### config.mk
export PLATFORM = asap7
export DESIGN_NAME = pattern_sequencer
export DESIGN_NICKNAME = d
export VERILOG_FILES = /design/src/rtl/pattern_sequencer.sv
export SDC_FILE = /design/constraint.sdc
export NUM_CORES = 1
export LEC_CHECK = 0
export BUFFER_PORTS_ARGS = -buffer_cell BUFx2_ASAP7_75t_R
export CORE_UTILIZATION = 30
export CORNER = TC
export CTS_CLUSTER_SIZE = 40
export DETAILED_ROUTE_END_ITERATION = 16
export PLACE_DENSITY = 0.53
export SYNTH_ARGS = -nofsm -noshare
export SYNTH_HDL_FRONTEND = slang
export SYNTH_SLANG_ARGS = --single-unit
export TNS_END_PERCENT = 1
### constraint.sdc
# times in ps, capacitances in fF
create_clock -name clk -period 690 [get_ports clk]
set_clock_uncertainty 15 [all_clocks]
set_input_delay 34.5 -clock clk [delete_from_list [all_inputs] [get_ports clk]]
set_output_delay 34.5 -clock clk [all_outputs]
set_load 0.5 [all_outputs]
### src/rtl/pattern_sequencer.sv
// pattern_sequencer: exhaustive pattern generator with MISR response compaction
//   clk       - clock, rising edge
//   rst       - asynchronous active-high reset
//   start     - one-cycle request to run a full pattern pass
//   abort     - synchronous cancel of a running pass
//   golden    - expected signature, sampled as the pass completes
//   pattin    - pattern to the gate under test (bit NIN-1 is its first input)
//   pattout   - combinational response of the gate under test
//   busy      - pass running
//   done      - completed pass result held
//   pass      - final signature matched golden (valid with done)
//   signature - current MISR contents
module pattern_sequencer #(
   parameter int NIN = 2,
   parameter int SIGW = 8,
   parameter logic [SIGW-1:0] POLY = 8'h1D
) (
   input  logic            clk,
   input  logic            rst,
   input  logic            start,
   input  logic            abort,
   input  logic [SIGW-1:0] golden,
   output logic [NIN-1:0]  pattin,
   input  logic            pattout,
   output logic            busy,
   output logic            done,
   output logic            pass,
   output logic [SIGW-1:0] signature
);
   typedef enum logic [1:0] {IDLE, APPLY, CAPTURE, DONE} state_t;
   localparam logic [NIN-1:0] LAST = '1;
   state_t state, state_n;
   logic [NIN-1:0] pattin_n;
   logic [SIGW-1:0] sig_n, sig_step;
   logic pass_n;
   assign busy = (state == APPLY) || (state == CAPTURE);
   assign done = state == DONE;
   assign sig_step = {signature[SIGW-2:0], 1'b0} ^ (signature[SIGW-1] ? POLY : '0)
                   ^ {{(SIGW-1){1'b0}}, pattout};
   always_ff @(posedge clk or posedge rst) begin
      if (rst) begin
         state <= IDLE;
         pattin <= '0;
         signature <= '0;
         pass <= 1'b0;
      end else begin
         state <= state_n;
         pattin <= pattin_n;
         signature <= sig_n;
         pass <= pass_n;
      end
   end
   always_comb begin
      state_n = state;
      pattin_n = pattin;
      sig_n = signature;
      pass_n = pass;
      case (state)
         IDLE, DONE: if (start) begin
            state_n = APPLY;
            pattin_n = '0;
            sig_n = '0;
            pass_n = 1'b0;
         end
         APPLY: state_n = CAPTURE;
         CAPTURE: begin
            sig_n = sig_step;
            if (pattin == LAST) begin
               state_n = DONE;
               pass_n = sig_step == golden;
            end else begin
               state_n = APPLY;
               pattin_n = pattin + 1'b1;
            end
         end
         default: state_n = IDLE;
      endcase
      // abort overrides whatever the running pass would have done this edge
      if (abort && busy) begin
         state_n = IDLE;
         pattin_n = '0;
         sig_n = '0;
         pass_n = 1'b0;
      end
   end
endmodule

==> summary.txt, run 1 <==
Worst setup path
  • CP max stage cell: DFFASRHQNx1
  • CP cell instances: INVx2, OR3x1, OR5x1, OA211x2, NOR2x2
  • Kind of end point of the critical path: flop
  • CP Max Fanout: 12
  • R2R setup slack: 374 ps
  • Setup CP Type: reg2reg
  • Delay of the slowest cell on the worst path: 89 ps
  • Reg2Reg Depth: 5
  • CP top delay family: simple AND/OR/NAND/NOR gates
  • Stages on worst setup path: 5
  • CP Data Arrival Time: between 300 and 400 ps
  • Buf/Inv on CP: 1
  • Critical Path Source Type: flop
  • Worst Path Required: ~700 ps
  • Origin of the critical flop-to-flop path: state[0]
  • Worst R2R End: pass

GRT
  • Number of global-route vias before repair: roughly 830
  • Largest net degree at the start of global routing: 14
  • M4 Usage GRT: 2.36%
  • M2 usage: between 7 and 8%
  • Grt peak-use layer: M3
  • Gr usage total: 3.97%
  • First-pass GRT wire length: between 300 and 400 microns
  • Congestion Overflow GR: 0
  • M3 usage: between 7 and 8%

Timing
  • Slew Viols, Final: 0
  • Worst-margin pin slew: approximately 120 ps
  • Post-layout min period: between 300 and 400 ps
  • Slew HR: 63.3%
  • Fmax: between 3000 and 4000 MHz
  • Worst hold slack: -2.44 ps
  • Final setup TNS: 0 ps
  • Period Utilization, post-route: between 40% and 50%
  • RSZ-0062 raised after global routing: no
  • Fin. Hold Viols: 12
  • Final setup vio count: 0

Clock tree
  • CTS tree: done
  • Hold-fix buffers, CTS: 0
  • Cts bufs inserted: 3
  • Postcts setup bufs: 0
  • CTS Buffer Depth: 2
  • Clock slew at reported path FFs: ~24 ps
  • CTS HTree Levels: 1
  • Worst skew pair latency: roughly 41 ps
  • Post-CTS sizing: 0
  • CTS Sinks: 13
  • Root buffer cell: BUFx2

Power and ir drop
  • Worst vdd ir: approximately 0.0015 V
  • Lkg Pwr: around 10 nW
  • Total power: about 0.000083 W
  • Pwr dens: ~5300 nW/um^2

Outcome
  • Failing checks: negative hold slack
  • Status: complete, but fails checks

Placed design
  • Placed Area: 15.3 sq um
  • Routability cong.: around 0.47
  • IO buf count: 25
  • Post-DP HPWL: ~170 microns

Routing
  • Routed Antenna Nets: 0
  • Final wirelength: around 220 microns
  • Via/cell ratio: 5.14
  • Wire per inst: 1.34 microns
  • DR vias: just over 800
  • First-pass iteration count of the detailed router: 2
  • DRC: 0
  • Initial DRC Count: 17

Finish
  • Antenna Cells: 0
  • FILL cells: between 200 and 250
  • Final core area utilization: between 30 and 40%
  • Layout net count: between 100 and 150
  • Share of layout cells above drive strength 1: 43.5%
  • Area grow syn2layout: 28.3%
  • Post-route cell area: between 15 and 20 sq um

Synth
  • #FFs+latches synth: 13
  • Post-Syn Area: between 10 and 15 sq um
  • Synth Instances: ~80
  • Total number of yosys warnings: 1
  • Syn avg cell area: ~0.15 sq um
  • Sequential share of the synthesized area: about two fifths
  • Post-synthesis cell type count: 25

Floorplanning
  • FP Rows: 23
  • Core Area: 39.2 sq um
  • Starting Density: between 30% and 40%
  • # IOs: 26
  • Die ar.: approximately 70 sq um
  • Die Y: between 8 and 9 microns
  • Die width: 8.36 microns

Worst hold path
  • Min-delay worst type: in2async

Run
  • Max Cap Viol: 0
==> stage by stage <==
step                      cells  setup slack (ps)
after floorplan              91               432
after global placement      157               381
after detailed placement    157               376
after CTS                   161               375
after global routing        161               366
final                       161               374
==> power by group <==
group          internal [W]  switching (W)  leakage, nW
Sequential        0.0000219     0.00000686         1.93
Clock            0.00000589     0.00000717        0.273
Combinational     0.0000190      0.0000218         7.69
Total             0.0000468      0.0000358         9.89
==> flip-flops by register name, summed over array words and instances, names as in the netlist <==
register,count
signature,8
pass,1
state,2
pattin,2
==> layout by cell type (no fill, tap or decap) <==
master       instances
AND3x1               1
AO21x1               3
OAI21x1              1
NAND2x1              3
OA21x2               2
DFFASRHQNx1         13
XNOR2x1              1
XNOR2x2              7
AOI21x1              4
NOR2x1               1
INVx1               12
OA31x2               1
OR2x2                1
XOR2x2               5
INVx2                2
OR5x1                2
OAI22x1              8
TIEHIx1             13
NOR2x2               1
OR3x1                2
BUFx2               29
OR4x1                1
OA211x2              2
==> synthesized netlist by cell type, drive strengths merged <==
master     count  share of area, %
AO21           3               2.2
BUF            5               4.6
OAI21          1              0.96
AND3           1              0.72
DFFASRHQN     13                41
XOR2           5               6.6
NAND2          3               2.2
OR2            1              0.72
OR4            1              0.84
NOR2           2               1.9
XNOR2          8                11
OR5            2               1.9
OA211          2               1.9
OR3            2               1.4
OA31           1               1.8
TIEHI          1              0.36
INV           14               5.3
AOI21          4               3.9
OAI22          8               9.6
OA21           2               1.7
==> routing by layer <==
layer  share of wire [%]  vias up  wire length (microns)
M6                     0        0                      0
M4                   8.8       21                     19
M5                   8.4        0                     18
M7                     0        -                      0
M1                     -      316                      -
M3                    48       45                    103
M2                    34      446                     73
==> kinds of logic (layout without fill, tap and decap cells) <==
group,count (synthesis),in the layout,share of synthesized area [%]
compound gates,21,21,22.0
xor+xnor,13,13,17.3
buf+inv,19,43,9.87
flops,13,13,40.7
other cells,1,13,0.361
simple gates,12,12,9.75
==> layout make-up <==
type                    instances  area (sq um)  area share [%]
multi-input cells              46          5.95            38.3
flip-flops and latches         13          4.93            31.7
repair buffers                 25          1.82            11.7
well taps                      46          1.34            8.63
inverters                      14         0.642            4.13
tie cells                      13         0.569            3.66
clock buffers                   4         0.292            1.88
==> worst reg2reg max path: stages, from the launching register on <==
cell         delay [ps]
DFFASRHQNx1          89
INVx2                18
OR3x1                71
OR5x1                59
OA211x2              36
NOR2x2               11
==> worst max path at each step <==
| stage | start | endpoint | slack [ps] |
|---|---|---|---|
| final | state[0] | pass | 374 |
| after floorplan | signature[3] | pass | 432 |
| after global routing | state[0] | pass | 366 |
| after global placement | state[0] | pass | 381 |
| after CTS | state[0] | pass | 375 |
| after detailed placement | state[0] | pass | 376 |
No activity file was read; power rests on OpenSTA's default activity.
==> inputs of run 2 (changes only) <==
--- a/config.mk
+++ b/config.mk
@@ -5,12 +5,13 @@
 export SDC_FILE = /design/constraint.sdc
 export NUM_CORES = 1
 export LEC_CHECK = 0
+export ABC_AREA = 1
 export BUFFER_PORTS_ARGS = -buffer_cell BUFx2_ASAP7_75t_R
 export CORE_UTILIZATION = 30
 export CORNER = TC
 export CTS_CLUSTER_SIZE = 40
 export DETAILED_ROUTE_END_ITERATION = 16
-export PLACE_DENSITY = 0.53
+export PLACE_DENSITY = 0.55
 export SYNTH_ARGS = -nofsm -noshare
 export SYNTH_HDL_FRONTEND = slang
 export SYNTH_SLANG_ARGS = --single-unit
==> constraint.sdc (replaced) <==
# times in ps, capacitances in fF
create_clock -name clk -period 280 [get_ports clk]
set_clock_uncertainty 15 [all_clocks]
set_input_delay 14 -clock clk [delete_from_list [all_inputs] [get_ports clk]]
set_output_delay 14 -clock clk [all_outputs]
set_load 0.5 [all_outputs]
==> run 2 against run 1 <==
  * The flow now finishes without violations
  * Synthesized cell count increased by 15%
  * Cell area increased by 7.8%
  * Synthesized area increased by 2.8%
  * Worst hold slack improved by 7.1 ps
  * Setup slack got worse by 350 ps
==> summary.txt, run 2 <==
Outcome
  • Status: completed

Finish
  • Area grow syn2layout: 34.5%
  • Leading cell type in the layout, fill and taps excluded: BUFx2
  • Antenna Cells: 0
  • Biggest register: signature
  • Layout net count: 151
  • Multi-input logic area: between 6 and 7 sq um
  • Reg area: just under 5 sq um
  • Commonest non-fill, non-tap cells in the layout: 34 x BUFx2, 18 x INVx1, 13 x DFFASRHQNx1, 13 x TIEHIx1
  • Largest regs: signature x8, pattin x2, state x2
  • Share of layout cells above drive strength 1: 46.0%
  • Max FFs per register: 8
  • FILL cells: approximately 220

Synth
  • Sequential share of the synthesized area: between 30 and 40%
  • #FFs+latches synth: 13
  • Synth Instances: 91
  • Synth Flop Type: DFFASRHQNx1
  • Total number of yosys warnings: 1
  • Syn avg cell area: ~0.14 sq um
  • Top post-synthesis cells by area: DFFASRHQNx1 40%, XOR2x2 10%, OAI21x1 6.6%, XNOR2x2 6.4%, INVx1 6.3%
  • Synth top cells by count: 18 x INVx1, 13 x DFFASRHQNx1, 8 x NOR2x1, 8 x XOR2x2, 7 x OAI21x1
  • Post-synthesis cell type count: 18
  • Yosys top cell area share: around two fifths
  • Post-Syn Area: 12.5 sq um
  • Most frequent cell after synthesis: INVx1
  • Synth area leader: DFFASRHQNx1
  • Synth async-reset ratio: 100%

Worst hold path
  • Hold path depth: 4
  • Min-delay worst type: in2reg

Worst setup path
  • CP endpoint: pass
  • CP Max Fanout: 14
  • Worst Path Required: 290 ps
  • Setup CP Type: reg2reg
  • CP Data Arrival Time: approximately 260 ps
  • Reg2Reg Depth: 7
  • Critical Path Source Type: flop
  • Origin of the critical flop-to-flop path: state[0]
  • Worst R2R End: pass
  • Crit path launch: state[0]
  • Kind of end point of the critical path: flop
  • R2R setup slack: roughly 26 ps

Run
  • Max Cap Viol: 0

Clock tree
  • Root buffer cell: BUFx2
  • Postcts setup bufs: 0
  • CTS HTree Levels: 1
  • Worst skew pair latency: approximately 41 ps
  • Clock slew at reported path FFs: ~24 ps
  • CTS tree: done
  • Cts bufs inserted: 3
  • CTS Buffer Depth: 2
  • CTS Sinks: 13

Routing
  • Routed Antenna Nets: 0
  • Final wirelength: roughly 230 microns
  • Wire per inst: approximately 1.2 microns
  • Initial DRC Count: 27
  • First-pass iteration count of the detailed router: 2
  • DR vias: a little under 900
  • DRC: 0
  • Via/cell ratio: roughly 4.7

Floorplanning
  • # IOs: 26
  • Die Y: roughly 8.4 microns
  • Core Area: 39.6 sq um
  • Die ar.: around 70 sq um
  • Starting Density: 31.5%
  • Die width: 8.44 microns
  • FP Rows: 23

GRT
  • First-pass GRT wire length: between 300 and 400 microns
  • Largest net degree at the start of global routing: 15
  • Congestion Overflow GR: 0
  • Number of global-route vias before repair: 873
  • Gr usage total: 4.40%

Power and ir drop
  • Lkg Pwr: 12.7 nW
  • Worst vdd ir: about 0.0026 V
  • Pwr dens: around 12000 nW/um^2

Placed design
  • Setup WS pre-CTS: between 20 and 30 ps
  • IO buf count: 25
  • Routability cong.: ~0.48
  • Post-DP HPWL: 186 microns

Timing
  • Slew Viols, Final: 0
  • PnR worst setup slack: 25.9 ps
  • RSZ-0062 raised after global routing: no
  • Slew HR: approximately 64%
  • Fmax: between 3000 and 4000 MHz
  • Period Utilization, post-route: between 90 and 100%
  • Worst-margin pin slew: 117 ps
  • Final setup vio count: 0
  • Final setup TNS: 0 ps
  • Post-layout min period: approximately 250 ps
  • Fin. Hold Viols: 0
## run 2: cell types whose count changed after synthesis, moves of 3 or more
cell     change
AND2x2       +5
AND2x4       +3
AO21x1       +3
AO21x2       +3
AOI21x1      -4
INVx1        +6
NOR2x1       +7
OAI21x1      +6
OAI22x1      -8
XOR2x2       +3
## run 2: worst max-delay path, stage by stage (launching register included)
cell and delay [ps]:
DFFASRHQNx1 78, INVx1 29, NAND3x1 22, OAI21x1 15, BUFx3 33, NOR2x1 17
NAND2x1 13, OAI21x1 12
## run 2: per-stage QoR
| step | instances | total power [W] | hold slack [ps] | util (%) | area [sq um] |
|---|---|---|---|---|---|
| after global placement | 174 | 0.000158 | 29.3 | 40.7 | 16.1 |
| final | 183 | 0.000193 | 4.65 | 42.3 | 16.8 |
| after CTS | 183 | 0.000195 | 3.55 | 42.3 | 16.8 |
| after floorplan | 103 | 0.000139 | 4.61 | - | 13.0 |
| after global routing | 183 | 0.000203 | 3.28 | 42.3 | 16.8 |
| after detailed placement | 174 | 0.000159 | 29.8 | 40.7 | 16.1 |
## run 2: layout make-up
cell class              instances  area share, %
multi-input cells              57           38.6
inverters                      18           4.70
flip-flops and latches         13           29.4
clock buffers                   4           1.74
well taps                      46           8.01
repair buffers                 32           14.1
tie cells                      13           3.39
## run 2: layer usage
metal  up-vias  global-route usage [%]  part of all wire (%)  wire (microns)
M7           -                       0                     0               0
M6           0                       0                     0               0
M5           0                    1.95                   4.4              10
M4          12                    2.34                    10              23
M3          37                    7.83                    46             104
M2         466                    9.68                    39              89
M1         353                       -                     -               -
## run 2: how the worst min path moves through the flow
stage	start	endpoint	slack, ps
6_report	pattout	signature[0]	5
5_1_grt	pattout	signature[0]	3
4_1_cts	pattout	signature[0]	4
3_5_place_dp	rst	signature[0]	30
3_3_place_gp	rst	pattin[0]	29
2_1_floorplan	rst	pass	5
## run 2: timing repair
| item | 4_1_cts | 5_1_grt |
|---|---|---|
| hold buffers | 5 | 0 |
| gates resized for setup | 0 | 0 |
| hold endpoints to repair | 15 | 0 |
## run 2: power breakdown
part | switching [W] | internal [W]
clock network | 0.0000181 | 0.0000145
registers | 0.0000111 | 0.0000488
logic | 0.0000539 | 0.0000468
## run 2: cells by family after synthesis
logic type / share of synthesized area [%]
other: 0.351
AO/OA/AOI/OAI: 15.7
flip-flops: 39.6
buffers and inverters: 8.08
AND/OR/NAND/NOR: 19.6
XOR/XNOR: 16.7
==> inputs of run 3 (changes only) <==
--- a/config.mk
+++ b/config.mk
@@ -5,13 +5,12 @@
 export SDC_FILE = /design/constraint.sdc
 export NUM_CORES = 1
 export LEC_CHECK = 0
-export ABC_AREA = 1
 export BUFFER_PORTS_ARGS = -buffer_cell BUFx2_ASAP7_75t_R
 export CORE_UTILIZATION = 30
 export CORNER = TC
 export CTS_CLUSTER_SIZE = 40
 export DETAILED_ROUTE_END_ITERATION = 16
-export PLACE_DENSITY = 0.55
+export PLACE_DENSITY = 0.53
 export SYNTH_ARGS = -nofsm -noshare
 export SYNTH_HDL_FRONTEND = slang
 export SYNTH_SLANG_ARGS = --single-unit
==> constraint.sdc (replaced) <==
# times in ps, capacitances in fF
create_clock -name clk -period 240 [get_ports clk]
set_clock_uncertainty 15 [all_clocks]
set_input_delay 12 -clock clk [delete_from_list [all_inputs] [get_ports clk]]
set_output_delay 12 -clock clk [all_outputs]
set_load 0.5 [all_outputs]
==> run 3 against run 2 <==
  * The flow now finishes with violations (negative setup slack)
  * Sequential cell count did not move
  * Die area fell by 2.1%
  * Sequential share of layout area fell by 1.7 points
==> summary.txt, run 3 (synthesized netlist as in run 1, its figures left out) <==
Outcome
  • Status: complete, but fails checks
  • Failing checks: negative setup slack

GRT
  • Gr usage total: 4.82%
  • Number of global-route vias before repair: 940
  • Congestion Overflow GR: 0
  • First-pass GRT wire length: between 400 and 500 microns
  • Largest net degree at the start of global routing: 14

Finish
  • Layout net count: around 160
  • Largest regs: signature x8, pattin x2, state x2
  • Max FFs per register: 8
  • Final core area utilization: between 40% and 50%
  • Antenna Cells: 0
  • Share of layout cells above drive strength 1: 53.9%
  • Non-filler cells, final: 187
  • Commonest non-fill, non-tap cells in the layout: 36 x BUFx2, 18 x BUFx3, 13 x DFFASRHQNx1, 13 x TIEHIx1, 12 x INVx1
  • Biggest register: signature
  • Leading cell type in the layout, fill and taps excluded: BUFx2
  • Area grow syn2layout: 46.7%

Floorplanning
  • Die ar.: roughly 70 sq um
  • # IOs: 26
  • FP Rows: 23
  • Core Area: ~39 sq um
  • Starting Density: 30.9%
  • Die width: 8.36 microns
  • Die Y: 8.36 microns

Clock tree
  • Worst skew pair latency: between 40 and 50 ps
  • Root buffer cell: BUFx2
  • CTS HTree Levels: 1
  • CTS Buffer Depth: 2
  • CTS Sinks: 13
  • CTS tree: done
  • Clock slew at reported path FFs: 23 ps
  • Cts bufs inserted: 3

Run
  • Max Cap Viol: 0

Worst setup path
  • Reg2Reg Depth: 5
  • Setup CP Type: reg2reg
  • Kind of end point of the critical path: flop
  • CP Data Arrival Time: around 250 ps
  • Crit path launch: state[0]
  • Origin of the critical flop-to-flop path: state[0]
  • CP Max Fanout: 5
  • Worst R2R End: pass
  • Critical Path Source Type: flop
  • Worst Path Required: approximately 250 ps
  • R2R setup slack: -4 ps
  • CP endpoint: pass

Power and ir drop
  • Worst vdd ir: ~0.004 V
  • NetSw: around 0.00011 W
  • Clock Power Share: between 10% and 20%
  • Int Pwr: 0.000163 W
  • Combinational share of power: a little under 60%
  • Flop pwr share: between 20% and 30%
  • Pwr dens: roughly 15000 nW/um^2
  • Lkg Pwr: roughly 14 nW
  • Switching share of power: approximately 40%

Timing
  • Worst-margin pin slew: 109 ps
  • Fin. Hold Viols: 0
  • Post-layout min period: 244 ps
  • Slew Viols, Final: 0
  • PnR worst setup slack: -4.29 ps
  • RSZ-0062 raised after global routing: yes
  • Worst hold slack: roughly 1.4 ps
  • Period Utilization, post-route: 102%
  • Slew HR: between 60 and 70%
  • Fmax: between 4000 and 5000 MHz
  • Final setup vio count: 1

Placed design
  • Post-DP HPWL: ~190 microns
  • IO buf count: 25
  • Routability cong.: 0.480
  • Placed cell count: between 150 and 200

Routing
  • Via/cell ratio: 4.91
  • Initial DRC Count: 5
  • DR vias: just over 900
  • First-pass iteration count of the detailed router: 2
  • Routed Antenna Nets: 0
  • DRC: 0
  • Final wirelength: between 200 and 250 microns
  • Wire per inst: 1.29 microns

Worst hold path
  • Hold path depth: 4
  • Hold_sp: abort
  • Min-delay worst type: in2reg
-- run 3: cell count changes in the layout (fill, tap and decap cells not counted), sizes merged, moves of 3 or more --
cell and change:
XNOR2 +3, AO21 -6, AOI21 +4, INV -4, OAI21 -6, XOR2 -3
NOR2 -6, AND2 -8, BUF +19, OAI22 +8
-- run 3: metal layers --
layer	GRT usage, %	routed length, microns	up-vias
M3	9.56	118	44
M1	-	-	368
M2	9.74	85	487
M7	0	0	-
M6	0	0	0
M5	2.80	18	0
M4	1.63	18	20
-- run 3: what timing repair did --
action,CTS,global route
resized for setup,0,0
pin swaps,2,1
hold buffers,7,0
setup buffers,2,1
hold endpoints to repair,16,0
setup endpoints to repair,1,2
-- run 3: critical path, cell delays in order (launching register included) --
cell and delay [ps]:
DFFASRHQNx1 75, INVx2 14, OR3x1 39, OR5x1 40
OA211x2 36, NOR2x2 10
-- run 3: how the worst min path moves through the flow --
stage,endpoint,slack (ps)
final,state[1],1
after detailed placement,state[0],28
after global routing,state[1],0.5
after CTS,state[1],0.8
after global placement,state[0],28
after floorplan,pass,3
-- run 3: final cells by class --
class	instances	area (sq um)
tie cells	13	0.569
multi-input cells	46	5.95
well taps	46	1.34
clock buffers	4	0.292
fillers	222	21.5
flip-flops and latches	13	4.93
repair buffers	51	4.05
inverters	14	0.642
-- run 3: power groups by stage --
stage	Combinational (W)	Sequential [W]	Clock, W
finish	0.000163	0.0000736	0.0000373
global route	0.000172	0.0000745	0.0000408
CTS	0.000165	0.0000738	0.0000385
detailed placement	0.000156	0.0000754	0
global placement	0.000154	0.0000752	0
floorplan	0.000116	0.0000724	0
-- run 3: per-stage QoR --
step	area (sq um)	power, W	TNS, ps	setup slack [ps]
5_1_grt	17.8	0.000287	-10.6	-10.6
6_report	17.8	0.000274	-4.29	-4.29
2_1_floorplan	12.6	0.000188	-13.9	-13.9
3_5_place_dp	16.7	0.000232	-3.29	-3.29
4_1_cts	17.7	0.000277	-3.94	-3.94
3_3_place_gp	16.7	0.000230	-0.116	-0.116
